==> config.mk <==
export PLATFORM = ihp-sg13g2
export DESIGN_NAME = load_unit_flat
export DESIGN_NICKNAME = d
export VERILOG_FILES = /design/src/rtl/load_unit_if.sv /design/src/rtl/load_unit.sv /design/src/flat_wrapper.sv
export SDC_FILE = /design/constraint.sdc
export NUM_CORES = 1
export LEC_CHECK = 0
export BUFFER_PORTS_ARGS = -buffer_cell sg13g2_buf_4
export CORE_ASPECT_RATIO = 0.9
export CORE_MARGIN = 18
export CORE_UTILIZATION = 50
export CTS_CLUSTER_SIZE = 8
export DETAILED_ROUTE_END_ITERATION = 10
export GPL_TIMING_DRIVEN = 0
export PLACE_DENSITY = 0.77
export SLEW_MARGIN = 40
export SYNTH_ARGS = -nofsm -noshare
export SYNTH_HDL_FRONTEND = slang
export SYNTH_SLANG_ARGS = --single-unit
==> constraint.sdc <==
create_clock -name clk -period 1.95 [get_ports clk]
set_input_delay 0.39 -clock clk [delete_from_list [all_inputs] [get_ports clk]]
set_output_delay 0.39 -clock clk [all_outputs]
set_load 0.03 [all_outputs]
==> src/rtl/load_unit_if.sv <==
// Load unit bus bundle: request/status, register-file read/write, data-memory read.
//   master : environment side (issues start/instruction, returns rf/mem data)
//   slave  : load unit side
interface load_unit_if #(
    parameter int unsigned N = 32
);
    logic         start;
    logic [N-1:0] instruction;
    logic         busy;
    logic         done;
    logic         error;
    logic [4:0]   rf_read_addr;
    logic [N-1:0] rf_read_data;
    logic [N-1:0] mem_addr;
    logic         mem_read;
    logic         mem_ready;
    logic [N-1:0] mem_rdata;
    logic         rf_write_en;
    logic [4:0]   rf_write_addr;
    logic [N-1:0] rf_write_data;

    modport master (
        output start, instruction, rf_read_data, mem_ready, mem_rdata,
        input  busy, done, error, rf_read_addr, mem_addr, mem_read,
               rf_write_en, rf_write_addr, rf_write_data
    );

    modport slave (
        input  start, instruction, rf_read_data, mem_ready, mem_rdata,
        output busy, done, error, rf_read_addr, mem_addr, mem_read,
               rf_write_en, rf_write_addr, rf_write_data
    );
endinterface

==> src/rtl/load_unit.sv <==
// Load unit: executes one I-type load (lw/lb/lbu/lh/lhu) per start request.
// Ports:
//   clk  - clock, rising edge
//   rst  - asynchronous active-low reset
//   bus  - load_unit_if.slave: start/instruction in, busy/done/error out,
//          rf read (addr out, data in), memory read handshake, rf write-back.
// All outputs are registered. Flow: IDLE -> ADDR -> MEM -> WB -> IDLE,
// or IDLE -> ADDR -> IDLE with a done+error pulse on a fault.
module load_unit #(
    parameter int unsigned N = 32
) (
    input logic        clk,
    input logic        rst,
    load_unit_if.slave bus
);

    localparam int unsigned OP_W  = 6;
    localparam int unsigned IMM_W = 16;

    localparam logic [OP_W-1:0] OP_LW  = 6'b100011;
    localparam logic [OP_W-1:0] OP_LB  = 6'b100000;
    localparam logic [OP_W-1:0] OP_LBU = 6'b100100;
    localparam logic [OP_W-1:0] OP_LH  = 6'b100001;
    localparam logic [OP_W-1:0] OP_LHU = 6'b100101;

    typedef enum logic [1:0] {IDLE, ADDR, MEM, WB} state_t;

    state_t             state;
    logic [OP_W-1:0]    op_q;
    logic [4:0]         rt_q;
    logic [IMM_W-1:0]   imm_q;
    logic [1:0]         ea_lo_q;

    logic [N-1:0]       ea_c;
    logic               fault_c;
    logic [7:0]         byte_c;
    logic [15:0]        half_c;
    logic [N-1:0]       ext_c;

    // Effective address, alignment/opcode fault, and lane-extracted load value.
    always_comb begin
        ea_c    = bus.rf_read_data + {{(N-IMM_W){imm_q[IMM_W-1]}}, imm_q};
        fault_c = 1'b0;
        case (op_q)
            OP_LW:         fault_c = (ea_c[1:0] != 2'b00);
            OP_LH, OP_LHU: fault_c = ea_c[0];
            OP_LB, OP_LBU: fault_c = 1'b0;
            default:       fault_c = 1'b1;
        endcase

        // Big-endian lanes: offset 0 is the most significant byte.
        byte_c = bus.mem_rdata[7:0];
        case (ea_lo_q)
            2'd0:    byte_c = bus.mem_rdata[31:24];
            2'd1:    byte_c = bus.mem_rdata[23:16];
            2'd2:    byte_c = bus.mem_rdata[15:8];
            default: byte_c = bus.mem_rdata[7:0];
        endcase
        half_c = ea_lo_q[1] ? bus.mem_rdata[15:0] : bus.mem_rdata[31:16];

        ext_c = bus.mem_rdata;
        case (op_q)
            OP_LB:   ext_c = {{(N-8){byte_c[7]}}, byte_c};
            OP_LBU:  ext_c = {{(N-8){1'b0}}, byte_c};
            OP_LH:   ext_c = {{(N-16){half_c[15]}}, half_c};
            OP_LHU:  ext_c = {{(N-16){1'b0}}, half_c};
            default: ext_c = bus.mem_rdata;
        endcase
    end

    // Control FSM with registered outputs; done/error/rf_write_en are one-cycle pulses.
    always_ff @(posedge clk or negedge rst) begin
        if (!rst) begin
            state             <= IDLE;
            op_q              <= '0;
            rt_q              <= '0;
            imm_q             <= '0;
            ea_lo_q           <= '0;
            bus.busy          <= 1'b0;
            bus.done          <= 1'b0;
            bus.error         <= 1'b0;
            bus.rf_read_addr  <= '0;
            bus.mem_addr      <= '0;
            bus.mem_read      <= 1'b0;
            bus.rf_write_en   <= 1'b0;
            bus.rf_write_addr <= '0;
            bus.rf_write_data <= '0;
        end else begin
            bus.done        <= 1'b0;
            bus.error       <= 1'b0;
            bus.rf_write_en <= 1'b0;
            case (state)
                IDLE: begin
                    if (bus.start) begin
                        op_q             <= bus.instruction[31:26];
                        rt_q             <= bus.instruction[20:16];
                        imm_q            <= bus.instruction[15:0];
                        bus.rf_read_addr <= bus.instruction[25:21];
                        bus.busy         <= 1'b1;
                        state            <= ADDR;
                    end
                end
                ADDR: begin
                    ea_lo_q <= ea_c[1:0];
                    if (fault_c) begin
                        bus.done  <= 1'b1;
                        bus.error <= 1'b1;
                        bus.busy  <= 1'b0;
                        state     <= IDLE;
                    end else begin
                        bus.mem_read <= 1'b1;
                        bus.mem_addr <= {ea_c[N-1:2], 2'b00};
                        state        <= MEM;
                    end
                end
                MEM: begin
                    // Request and address stay put until the memory accepts.
                    if (bus.mem_ready) begin
                        bus.mem_read      <= 1'b0;
                        bus.rf_write_data <= ext_c;
                        bus.rf_write_addr <= rt_q;
                        bus.rf_write_en   <= (rt_q != 5'd0);
                        bus.done          <= 1'b1;
                        state             <= WB;
                    end
                end
                WB: begin
                    bus.busy <= 1'b0;
                    state    <= IDLE;
                end
                default: state <= IDLE;
            endcase
        end
    end

endmodule

==> src/flat_wrapper.sv <==
// flat-port wrapper written by rule: the top's interface ports become plain ports
module load_unit_flat 
#(
    parameter int unsigned N = 32
)
  (clk, rst, bus_start, bus_instruction, bus_rf_read_data, bus_mem_ready, bus_mem_rdata, bus_busy, bus_done, bus_error, bus_rf_read_addr, bus_mem_addr, bus_mem_read, bus_rf_write_en, bus_rf_write_addr, bus_rf_write_data);
  load_unit_if #(.N(N)) bus_i ();
  input logic clk;
  input logic rst;
  input wire logic [$bits(bus_i.start)-1:0] bus_start;
  input wire logic [$bits(bus_i.instruction)-1:0] bus_instruction;
  input wire logic [$bits(bus_i.rf_read_data)-1:0] bus_rf_read_data;
  input wire logic [$bits(bus_i.mem_ready)-1:0] bus_mem_ready;
  input wire logic [$bits(bus_i.mem_rdata)-1:0] bus_mem_rdata;
  output wire logic [$bits(bus_i.busy)-1:0] bus_busy;
  output wire logic [$bits(bus_i.done)-1:0] bus_done;
  output wire logic [$bits(bus_i.error)-1:0] bus_error;
  output wire logic [$bits(bus_i.rf_read_addr)-1:0] bus_rf_read_addr;
  output wire logic [$bits(bus_i.mem_addr)-1:0] bus_mem_addr;
  output wire logic [$bits(bus_i.mem_read)-1:0] bus_mem_read;
  output wire logic [$bits(bus_i.rf_write_en)-1:0] bus_rf_write_en;
  output wire logic [$bits(bus_i.rf_write_addr)-1:0] bus_rf_write_addr;
  output wire logic [$bits(bus_i.rf_write_data)-1:0] bus_rf_write_data;
  assign bus_i.start = bus_start;
  assign bus_i.instruction = bus_instruction;
  assign bus_i.rf_read_data = bus_rf_read_data;
  assign bus_i.mem_ready = bus_mem_ready;
  assign bus_i.mem_rdata = bus_mem_rdata;
  assign bus_busy = bus_i.busy;
  assign bus_done = bus_i.done;
  assign bus_error = bus_i.error;
  assign bus_rf_read_addr = bus_i.rf_read_addr;
  assign bus_mem_addr = bus_i.mem_addr;
  assign bus_mem_read = bus_i.mem_read;
  assign bus_rf_write_en = bus_i.rf_write_en;
  assign bus_rf_write_addr = bus_i.rf_write_addr;
  assign bus_rf_write_data = bus_i.rf_write_data;
  load_unit #(.N(N)) u_core (.clk(clk), .rst(rst), .bus(bus_i));
endmodule
==> metrics.md, run 1 <==
| Metric | Value |
|---|---|
| Status | `complete, but fails checks` |
| Failing checks | `max-fanout violations` |
| Relative slew slack | `0.846` |
| Post-synth top flop | `dfrbpq_1` |
| Vias | `6191` |
| Power density over cell area | `722 nW/um^2` |
| Leakage power | `555 nW` |
| Max VDD drop | `9.16 mV` |
| DIE HEIGHT | `180 um` |
| Largest net degree at the start of global routing | `17` |
| WL final | `29.1 mm` |
| Crit. Startpoint | `u_core.imm_q[0]` |
| Wire per inst | `30.2 um` |
| Commonest non-fill, non-tap cell in the layout | `buf_4` |
| R2R Path End | `u_core.bus.mem_addr[12]` |
| DRC Markers | `0` |
| Syn-to-layout area delta | `32.7%` |
| Initial Util | `0.515` |
| Rows | `37` |
| Post-Syn Area | `11400 sq um` |
| # diodes | `0` |
| H-tree level count | `4` |
| Num CTS Buffers | `17` |
| Maximum clock path buffer count | `2` |
| Final setup margin | `102 ps` |
| GRT overflow | `0` |
| Worst skew pair latency | `300 ps` |
| Post-layout min period | `1850 ps` |
| Startpoint types | `register` |
| I/O pin count | `179` |
| Tot GR Track Use | `0.110` |
| Cts hold-fix bufs | `0` |
| Synthesis-stage register bit count | `108` |
| Via/cell ratio | `6.42` |
| Maxcap violations | `0` |
| CTS tree | `built` |
| RR Startpoint | `u_core.imm_q[0]` |
| Worst Hold Launch | `bus_instruction[10]` |
| Die area | `35100 sq um` |
| Register area share after synthesis | `0.463` |
| Share of post-route cells with drive strength above 1 | `0.223` |
| Number of library cell types mapped by synthesis | `35` |
| Worst hold-check path type | `in2reg` |
| Nets | `1062` |
| R2R Setup Slk | `100 ps` |
| Fin Setup TNS | `0 ps` |
| Pins over their fanout limit | `1` |
| Initial DRC count | `421` |
| Sinks on Clock Net | `108` |
| Root buffer cell | `buf_8` |
| Final slew viol count | `0` |
| Mapped Cells | `708` |
| Final ANT Viol Nets | `0` |
| Worst Setup EP | `u_core.bus.mem_addr[12]` |
| Achievable Freq | `541 MHz` |
| # port buffers | `169` |
| Reg2Reg Depth | `13` |
| Most frequent cells in the layout | `buf_4 (173), dfrbpq_1 (107), buf_1 (103)` |
| Final Hold Vio Count | `0` |
| WHS Path Cells | `3` |
| Critical Path RT | `2130 ps` |
| Setup Crit Path Kind | `reg2reg` |
| Vias in the first global route | `6306` |
| Die outline width | `195 um` |
| First-pass GRT wire length | `44.0 mm` |
| Detailed Routing Iterations Pass 1 | `5` |
| Crit path arrival time | `2030 ps` |
| Warnings, synthesis | `1` |
| Core ar. | `22200 sq um` |
| Final setup fails | `0` |
| Layout Skew | `3.76 ps` |
| Tcrit/Tclk final | `0.948` |
| Initial antenna violation count | `0` |
| Num tapcells | `0` |
| Crit-path max FO | `4` |
| Actual slew at the worst max-slew pin | `386 ps` |
| Setup WS pre-CTS | `-435 ps` |
| Detailed placement HPWL | `23.8 mm` |
| GPL Wtd Cong | `0.561` |
| Clock slew at reported path FFs | `30 ps` |
| Fillers | `1076` |
| Syn_area_per_cell | `16.2 sq um` |
| Crit. End Element | `register` |
[critical path, cell delays in order (launching register included)]
cell,delay [ps]
dfrbpq_1,200
a22oi_1,120
o21ai_1,190
buf_1,110
buf_1,60
buf_1,60
buf_1,60
buf_1,70
a221oi_1,230
nor3_1,90
o21ai_1,170
a21oi_2,130
xnor2_1,110
mux2_1,110
[logic make-up (layout without fill, tap and decap cells)]
family | count (synthesis) | count (layout) | synth area share
multiplexers | 44 | 44 | 0.0838
AND/OR/NAND/NOR | 259 | 259 | 0.202
flip-flops | 108 | 108 | 0.463
buffers and inverters | 102 | 357 | 0.0603
XOR/XNOR | 39 | 39 | 0.0495
other | 1 | 2 | 0.000635
AO/OA/AOI/OAI | 155 | 155 | 0.142
[registers in the layout (all words and copies together) (netlist names), 2 cells and up]
| register | count |
|---|---|
| u_core.bus.mem_addr | 30 |
| u_core.bus.rf_write_addr | 5 |
| u_core.rt_q | 5 |
| u_core.bus.rf_read_addr | 5 |
| u_core.op_q | 6 |
| u_core.ea_lo_q | 2 |
| u_core.state | 2 |
| u_core.bus.rf_write_data | 32 |
| u_core.imm_q | 16 |
[through the flow]
stage | hold slack, ps | power, W | instances | util | instance area, sq um
5_1_grt | 232 | 0.0115 | 964 | 0.683 | 15200
2_1_floorplan | 279 | 0.00730 | 709 | - | 11400
6_report | 255 | 0.0110 | 964 | 0.683 | 15200
3_3_place_gp | 273 | 0.00882 | 878 | 0.626 | 13900
3_5_place_dp | 278 | 0.00904 | 931 | 0.643 | 14300
4_1_cts | 237 | 0.0109 | 953 | 0.679 | 15100
[per-layer routing]
layer	track usage	routed length [um]	up-vias
Metal4	0.00380	1140	2
Metal1	-	-	3071
Metal2	0.278	15000	2921
Metal3	0.174	13000	197
Metal5	0	7	-
[worst min path at each step]
stage,endpoint,slack (ps)
floorplan,u_core.op_q[5],280
global placement,u_core.bus.mem_addr[16],270
detailed placement,u_core.bus.mem_addr[4],280
CTS,u_core.imm_q[10],240
global route,u_core.imm_q[10],230
finish,u_core.imm_q[10],260
[cells in the mapped netlist, types with 9 or more instances]
master | count | area share
a21oi_1 | 20 | 0.016
dfrbpq_1 | 108 | 0.46
buf_1 | 47 | 0.030
nand4_1 | 13 | 0.012
nor2b_1 | 24 | 0.019
a22oi_1 | 47 | 0.045
xnor2_1 | 23 | 0.029
inv_1 | 47 | 0.022
nand3_1 | 18 | 0.014
nand2_1 | 93 | 0.059
and2_1 | 9 | 0.0071
o21ai_1 | 62 | 0.049
xor2_1 | 16 | 0.020
a221oi_1 | 13 | 0.016
nor2_1 | 32 | 0.020
nor3_1 | 15 | 0.012
mux2_1 | 36 | 0.057
[layout make-up]
type / instances / area (sq um) / share of cell area
buffer: 55 / 435 / 0.0287
clock buffer: 17 / 749 / 0.0494
timing repair buffer: 234 / 2960 / 0.195
inverter: 47 / 256 / 0.0169
multi-input combinational: 497 / 5460 / 0.359
clock inverter: 4 / 21.8 / 0.00143
sequential: 108 / 5290 / 0.349
tie: 2 / 14.5 / 0.000956
[power breakdown]
part           switching (W)  internal [W]
clock               0.000629       0.00123
combinational        0.00235       0.00197
sequential          0.000403       0.00437
total                0.00338       0.00757
[timing repair]
item | 4_1_cts | 5_1_grt
pin swaps | 0 | 10
setup endpoints to repair | 25 | 21
gates cloned | 0 | 0
gates resized for setup | 8 | 6
setup buffers | 1 | 11
No activity file was read; power rests on OpenSTA's default activity.
==> run 2, diff against run 1 <==
--- a/config.mk
+++ b/config.mk
@@ -12,7 +12,7 @@
 export CTS_CLUSTER_SIZE = 8
 export DETAILED_ROUTE_END_ITERATION = 10
 export GPL_TIMING_DRIVEN = 0
-export PLACE_DENSITY = 0.77
+export PLACE_DENSITY = 0.76
 export SLEW_MARGIN = 40
 export SYNTH_ARGS = -nofsm -noshare
 export SYNTH_HDL_FRONTEND = slang
==> constraint.sdc (replaced) <==
create_clock -name clk -period 2.2 [get_ports clk]
set_input_delay 0.44 -clock clk [delete_from_list [all_inputs] [get_ports clk]]
set_output_delay 0.44 -clock clk [all_outputs]
set_load 0.03 [all_outputs]
==> run 2 against run 1 <==
  * The run still ends with max-fanout violations unresolved
  * Critical path depth fell by 2
  * Count of clock-buffer cells in the layout did not move
  * Setup slack improved by 50 ps
  * Power fell by 12%
  * Largest cell class unchanged
  * Critical endpoint is now u_core.bus.mem_addr[24]
==> metrics.md, run 2 (synthesis gave the netlist of run 1 again) <==
| Metric | Value |
|---|---|
| Most frequent cells in the layout | `buf_4 (170), dfrbpq_1 (108), buf_1 (95) (was buf_4 (173), dfrbpq_1 (107), buf_1 (103))` |
| R2R Path End | `u_core.bus.mem_addr[24] (was u_core.bus.mem_addr[12])` |
| DIE HEIGHT | `180 um (unchanged)` |
| Core ar. | `22200 sq um (unchanged)` |
| Die area | `35100 sq um (unchanged)` |
| Die outline width | `195 um (unchanged)` |
| Fillers | `1068 (was 1076)` |
| Syn-to-layout area delta | `31.8% (was 32.7%)` |
| Post-layout min period | `2050 ps (was 1850 ps)` |
| # diodes | `0 (unchanged)` |
| Design Area, Final | `15100 sq um (was 15200 sq um)` |
| Power density over cell area | `639 nW/um^2 (was 722 nW/um^2)` |
| Final setup fails | `0 (unchanged)` |
| Detailed Routing Iterations Pass 1 | `4 (was 5)` |
| Relative slew slack | `0.854 (was 0.846)` |
| I/O pin count | `179 (unchanged)` |
| Placed Instance Area | `14300 sq um (about the same)` |
| Worst skew pair latency | `300 ps (about the same)` |
| CP peak stage delay | `260 ps (was 230 ps)` |
| Crit. End Element | `register (unchanged)` |
| Critical Path RT | `2370 ps (was 2130 ps)` |
| H-tree level count | `4 (unchanged)` |
| Wire per inst | `30.2 um (about the same)` |
| Rows | `37 (unchanged)` |
| Sinks on Clock Net | `108 (unchanged)` |
| Reg2Reg Depth | `11 (was 13)` |
| Clock slew at reported path FFs | `30 ps (about the same)` |
| Final slew viol count | `0 (unchanged)` |
| Crit path arrival time | `2220 ps (was 2030 ps)` |
| Detailed placement HPWL | `23.7 mm (was 23.8 mm)` |
| CTS tree | `built (unchanged)` |
| Achievable Freq | `488 MHz (was 541 MHz)` |
| # port buffers | `169 (unchanged)` |
| Status | `complete, but fails checks (unchanged)` |
| WL final | `28.8 mm (was 29.1 mm)` |
| Max VDD drop | `11.8 mV (was 9.16 mV)` |
| Leakage power | `564 nW (was 555 nW)` |
| Root buffer cell | `buf_8 (unchanged)` |
| DRC Markers | `0 (unchanged)` |
| Max reg flops | `32 (unchanged)` |
| First-pass GRT wire length | `44.3 mm (was 44.0 mm)` |
| R2R Setup Slk | `150 ps (was 100 ps)` |
| Worst hold-check path type | `reg2reg (was in2reg)` |
| WHS Path Cells | `2 (was 3)` |
| Largest Register | `u_core.bus.rf_write_data (unchanged)` |
| RR Startpoint | `u_core.imm_q[1] (was u_core.imm_q[0])` |
| Vias in the first global route | `6223 (was 6306)` |
| Maxcap violations | `0 (unchanged)` |
| Critical Path, Cell by Cell | `xnor2_1 -> xnor2_1 -> nand3_1 -> a221oi_1 -> buf_2 -> buf_1 -> nor2b_2 -> buf_2 -> buf_1 -> nand4_1 -> nand4_1 (was a22oi_1 -> o21ai_1 -> buf_1 -> buf_1 -> buf_1 -> buf_1 -> buf_1 -> a221oi_1 -> nor3_1 -> o21ai_1 -> a21oi_2 -> xnor2_1 -> mux2_1)` |
| Commonest non-fill, non-tap cell in the layout | `buf_4 (unchanged)` |
| Num tapcells | `0 (unchanged)` |
| GPL Wtd Cong | `0.561 (unchanged)` |
| Maximum clock path buffer count | `2 (unchanged)` |
| Vias | `6086 (was 6191)` |
| Initial antenna violation count | `0 (unchanged)` |
| Initial DRC count | `376 (was 421)` |
| Pins over their fanout limit | `1 (unchanged)` |
| Regs by FF count | `u_core.bus.rf_write_data (32), u_core.bus.mem_addr (30), u_core.imm_q (16) (unchanged)` |
| GRT overflow | `0 (unchanged)` |
| Via/cell ratio | `6.39 (was 6.42)` |
| Final core utilization | `0.679 (was 0.683)` |
| Setup Crit Path Kind | `reg2reg (unchanged)` |
| Actual slew at the worst max-slew pin | `367 ps (was 386 ps)` |
| Initial Util | `0.515 (unchanged)` |
| Startpoint types | `register (unchanged)` |
| Final ANT Viol Nets | `0 (unchanged)` |
| Num CTS Buffers | `17 (unchanged)` |
| Cts hold-fix bufs | `0 (unchanged)` |
| Worst Hold Launch | `u_core.bus.mem_addr[23] (was bus_instruction[10])` |
| Share of post-route cells with drive strength above 1 | `0.221 (was 0.223)` |
| Nets | `1051 (was 1062)` |
| Hold EP | `u_core.bus.mem_addr[23] (was u_core.imm_q[10])` |
| RSZ-0062 raised after global routing | `yes` |
| Slowest CP cell | `a221oi_1 (unchanged)` |
| Tot GR Track Use | `0.111 (was 0.110)` |
| Final Hold Vio Count | `0 (unchanged)` |
| Crit-path max FO | `8 (was 4)` |
| Largest net degree at the start of global routing | `17 (unchanged)` |
| Layout Skew | `4.38 ps (was 3.76 ps)` |
| Tcrit/Tclk final | `0.931 (was 0.948)` |
| Failing checks | `max-fanout violations (unchanged)` |
==> run 2: worst max path at each step <==
stage	start	endpoint	slack [ps]	depth (start not counted)
final	u_core.imm_q[1]	u_core.bus.mem_addr[24]	150	11
after global routing	u_core.imm_q[1]	u_core.bus.mem_addr[25]	-10	13
after CTS	u_core.imm_q[1]	u_core.bus.mem_addr[25]	10	13
after detailed placement	bus_rf_read_data[1]	u_core.bus.mem_addr[25]	-290	14
after global placement	bus_rf_read_data[1]	u_core.bus.mem_addr[22]	20	10
after floorplan	bus_rf_read_data[0]	u_core.bus.mem_addr[24]	480	11
==> run 2: metrics by stage <==
step / cells / total power (W) / setup slack (ps) / hold WS, ps / setup TNS [ps]
6_report: 953 / 0.00964 / 152 / 286 / 0
5_1_grt: 953 / 0.0101 / -10.6 / 289 / -19.4
4_1_cts: 951 / 0.00968 / 11.9 / 287 / 0
3_5_place_dp: 930 / 0.00801 / -294 / 278 / -6020
3_3_place_gp: 878 / 0.00781 / 17.2 / 273 / 0
2_1_floorplan: 709 / 0.00647 / 476 / 279 / 0
==> run 2: final cells by class <==
class,count,area (sq um),area share
multi-input combinational,497,5460,0.362
sequential,108,5290,0.351
timing repair buffer,223,2850,0.189
clock buffer,17,749,0.0497
buffer,55,435,0.0289
inverter,47,256,0.0170
clock inverter,4,21.8,0.00144
tie,2,14.5,0.000963
==> run 2: what timing repair did <==
item                                   in CTS  in global routing
pin swaps                                   1                  1
setup endpoints to repair                   1                 24
endpoints found under the hold margin       0                  0
gates resized for setup                     1                  6
setup buffers                               0                  2
==> run 2: worst max-delay path, delay by kind of cell, from the launching register on <==
kind / cells / cell delay, ps
compound gates: 1 / 260
simple gates: 4 / 570
flops: 1 / 230
buf+inv: 4 / 630
xor+xnor: 2 / 250
==> run 2: routing by layer <==
metal | wire [um] | GRT usage
Metal3 | 12700 | 0.174
Metal5 | 46 | 0
Metal4 | 1360 | 0.00524
Metal2 | 14600 | 0.279
==> run 2: report_power, final <==
part           internal [W]  switching [W]
combinational       0.00171        0.00204
clock               0.00109       0.000557
sequential          0.00388       0.000360
==> run 3, diff against run 2 <==
--- a/config.mk
+++ b/config.mk
@@ -7,13 +7,13 @@
 export LEC_CHECK = 0
 export BUFFER_PORTS_ARGS = -buffer_cell sg13g2_buf_4
 export CORE_ASPECT_RATIO = 0.9
-export CORE_MARGIN = 18
+export CORE_MARGIN = 35
 export CORE_UTILIZATION = 50
 export CTS_CLUSTER_SIZE = 8
 export DETAILED_ROUTE_END_ITERATION = 10
 export GPL_TIMING_DRIVEN = 0
 export PLACE_DENSITY = 0.76
-export SLEW_MARGIN = 40
+export SKIP_CTS_REPAIR_TIMING = 1
 export SYNTH_ARGS = -nofsm -noshare
 export SYNTH_HDL_FRONTEND = slang
 export SYNTH_SLANG_ARGS = --single-unit
==> run 3 against run 2 <==
  * The run still ends with max-fanout violations unresolved
  * Combinational power rose by 2%
  * Fmax rose by 1.4%
  * Setup slack improved by 29 ps
  * Sequential power barely moved
  * Cell count fell by 0.21%
==> metrics.md, run 3 (synthesis gave the netlist of run 1 again) <==
| Metric | Value |
|---|---|
| Status | `complete, but fails checks (unchanged)` |
| Failing checks | `max-fanout violations (unchanged)` |
| Die area | `49000 sq um (was 35100 sq um)` |
| Crit. Startpoint | `u_core.imm_q[1] (unchanged)` |
| Max reg flops | `32 (unchanged)` |
| # diodes | `0 (unchanged)` |
| Final slew viol count | `0 (unchanged)` |
| Relative slew slack | `0.848 (was 0.854)` |
| Detailed placement HPWL | `26.7 mm (was 23.7 mm)` |
| Most frequent cells in the layout | `buf_4 (170), dfrbpq_1 (108), buf_1 (97) (was buf_4 (170), dfrbpq_1 (108), buf_1 (95))` |
| Final setup fails | `0 (unchanged)` |
| Leakage power | `565 nW (was 564 nW)` |
| Worst hold-check path type | `reg2reg (unchanged)` |
| Startpoint types | `register (unchanged)` |
| Fin Setup TNS | `0 ps (unchanged)` |
| Slowest CP cell | `dfrbpq_1 (was a221oi_1)` |
| Achievable Freq | `495 MHz (was 488 MHz)` |
| Vias | `6103 (was 6086)` |
| Syn-to-layout area delta | `31.6% (was 31.8%)` |
| Detailed Routing Iterations Pass 1 | `5 (was 4)` |
| Maxcap violations | `0 (unchanged)` |
| Commonest non-fill, non-tap cell in the layout | `buf_4 (unchanged)` |
| CTS tree | `built (unchanged)` |
| Regs by FF count | `u_core.bus.rf_write_data (32), u_core.bus.mem_addr (30), u_core.imm_q (16) (unchanged)` |
| Largest Register | `u_core.bus.rf_write_data (unchanged)` |
| CP most frequent cell | `buf_1` |
| Crit path arrival time | `2190 ps (was 2220 ps)` |
| Core ar. | `22300 sq um (was 22200 sq um)` |
| Pins over their fanout limit | `1 (unchanged)` |
| Sinks on Clock Net | `108 (unchanged)` |
| Setup Crit Path Kind | `reg2reg (unchanged)` |
| Critical Path RT | `2370 ps (about the same)` |
| Root buffer cell | `buf_8 (unchanged)` |
| Worst skew pair latency | `300 ps (about the same)` |
| Worst Hold Launch | `u_core.bus.mem_addr[21] (was u_core.bus.mem_addr[23])` |
| CP peak stage delay | `210 ps (was 260 ps)` |
| RSZ-0062 raised after global routing | `no (was yes)` |
| GPL Wtd Cong | `0.571 (was 0.561)` |
| Initial DRC count | `480 (was 376)` |
| # port buffers | `169 (unchanged)` |
| Post-layout min period | `2020 ps (was 2050 ps)` |
| Via/cell ratio | `6.42 (was 6.39)` |
| Largest net degree at the start of global routing | `17 (unchanged)` |
| Tot GR Track Use | `0.0847 (was 0.111)` |
| RR Startpoint | `u_core.imm_q[1] (unchanged)` |
| R2R Setup Slk | `180 ps (was 150 ps)` |
| Design Area, Final | `15100 sq um (about the same)` |
| Multi-input logic area | `5450 sq um (was 5460 sq um)` |
| WL final | `31.6 mm (was 28.8 mm)` |
| Maximum clock path buffer count | `2 (unchanged)` |
| Max VDD drop | `15.5 mV (was 11.8 mV)` |
| Wire per inst | `33.2 um (was 30.2 um)` |
| DIE HEIGHT | `214 um (was 180 um)` |
| Crit-path max FO | `8 (unchanged)` |
| Final core utilization | `0.675 (was 0.679)` |
| Num CTS Buffers | `17 (unchanged)` |
| Layout Skew | `4.11 ps (was 4.38 ps)` |
| Vias in the first global route | `6218 (was 6223)` |
| FF/Latch Area | `5290 sq um (unchanged)` |
| Tot Pwr | `0.00968 W (was 0.00964 W)` |
| Rows | `37 (unchanged)` |
| Placed Instance Area | `14300 sq um (about the same)` |
| H-tree level count | `4 (unchanged)` |
| Initial Util | `0.513 (was 0.515)` |
| Nets | `1049 (was 1051)` |
| DRC Markers | `0 (unchanged)` |
| Clock slew at reported path FFs | `30 ps (about the same)` |
| Share of post-route cells with drive strength above 1 | `0.217 (was 0.221)` |
| Critical Path, Cell by Cell | `xnor2_1 -> xnor2_1 -> nand3_1 -> a221oi_1 -> buf_2 -> nand2b_1 -> buf_2 -> buf_1 -> buf_2 -> buf_1 -> buf_1 -> buf_1 -> o21ai_1 (was xnor2_1 -> xnor2_1 -> nand3_1 -> a221oi_1 -> buf_2 -> buf_1 -> nor2b_2 -> buf_2 -> buf_1 -> nand4_1 -> nand4_1)` |
| Final Hold Vio Count | `0 (unchanged)` |
| GRT overflow | `0 (unchanged)` |
| Tcrit/Tclk final | `0.918 (was 0.931)` |
| Min Hold Slack | `283 ps (was 286 ps)` |
| Die outline width | `229 um (was 195 um)` |
| Crit. End Element | `register (unchanged)` |
| Fillers | `1091 (was 1068)` |
| Num tapcells | `0 (unchanged)` |
| Final ANT Viol Nets | `0 (unchanged)` |
| I/O pin count | `179 (unchanged)` |
| Initial antenna violation count | `0 (unchanged)` |
| First-pass GRT wire length | `46.2 mm (was 44.3 mm)` |
| Power density over cell area | `643 nW/um^2 (was 639 nW/um^2)` |
| Actual slew at the worst max-slew pin | `381 ps (was 367 ps)` |
[run 3: cell count changes in the layout (fill, tap and decap cells not counted)]
cell     change
nor2b_1      +1
buf_2        -4
nor2b_2      -1
buf_1        +2
[run 3: cell type report]
cell class | instances | share of cell area
Sequential cell | 108 | 0.351
Timing Repair Buffer | 221 | 0.188
Buffer | 55 | 0.0289
Tie cell | 2 | 0.000964
Clock buffer | 17 | 0.0498
Inverter | 47 | 0.0170
Multi-Input combinational cell | 497 | 0.362
Clock inverter | 4 | 0.00145
[run 3: worst paths after layout]
kind,depth (start not counted),to
setup / recovery,13,u_core.bus.mem_addr[14]
hold / removal,2,u_core.bus.mem_addr[21]
setup reg to reg,13,u_core.bus.mem_addr[14]
hold reg to reg,2,u_core.bus.mem_addr[21]
max in group asynchronous,6,u_core.bus.rf_write_data[8]
min in group asynchronous,3,u_core.imm_q[1]
[run 3: routing by layer]
layer   routed length [um]  GRT usage  vias to the layer above  part of all wire
Metal5                  89          0                        -            0.0028
Metal4                1270   0.000883                       16             0.040
Metal3               14600      0.140                      225              0.46
Metal2               15700      0.204                     2819              0.50
Metal1                   -          -                     3043                 -
[run 3: power breakdown]
part | total (W) | switching [W] | internal [W]
clock | 0.00166 | 0.000561 | 0.00109
combinational | 0.00381 | 0.00209 | 0.00171
sequential | 0.00422 | 0.000342 | 0.00388
total | 0.00968 | 0.00300 | 0.00668
[run 3: stage by stage]
stage | setup slack, ps | std cells
after floorplan | 476 | 709
after global placement | 116 | 878
after detailed placement | -166 | 929
after CTS | 116 | 950
after global routing | 3.12 | 951
final | 181 | 951
[run 3: worst max-delay path, delay by kind of cell (launching register included)]
family | cells | cell delay (ps)
xor+xnor | 2 | 250
compound gates | 2 | 280
flops | 1 | 210
simple gates | 2 | 160
buf+inv | 7 | 980
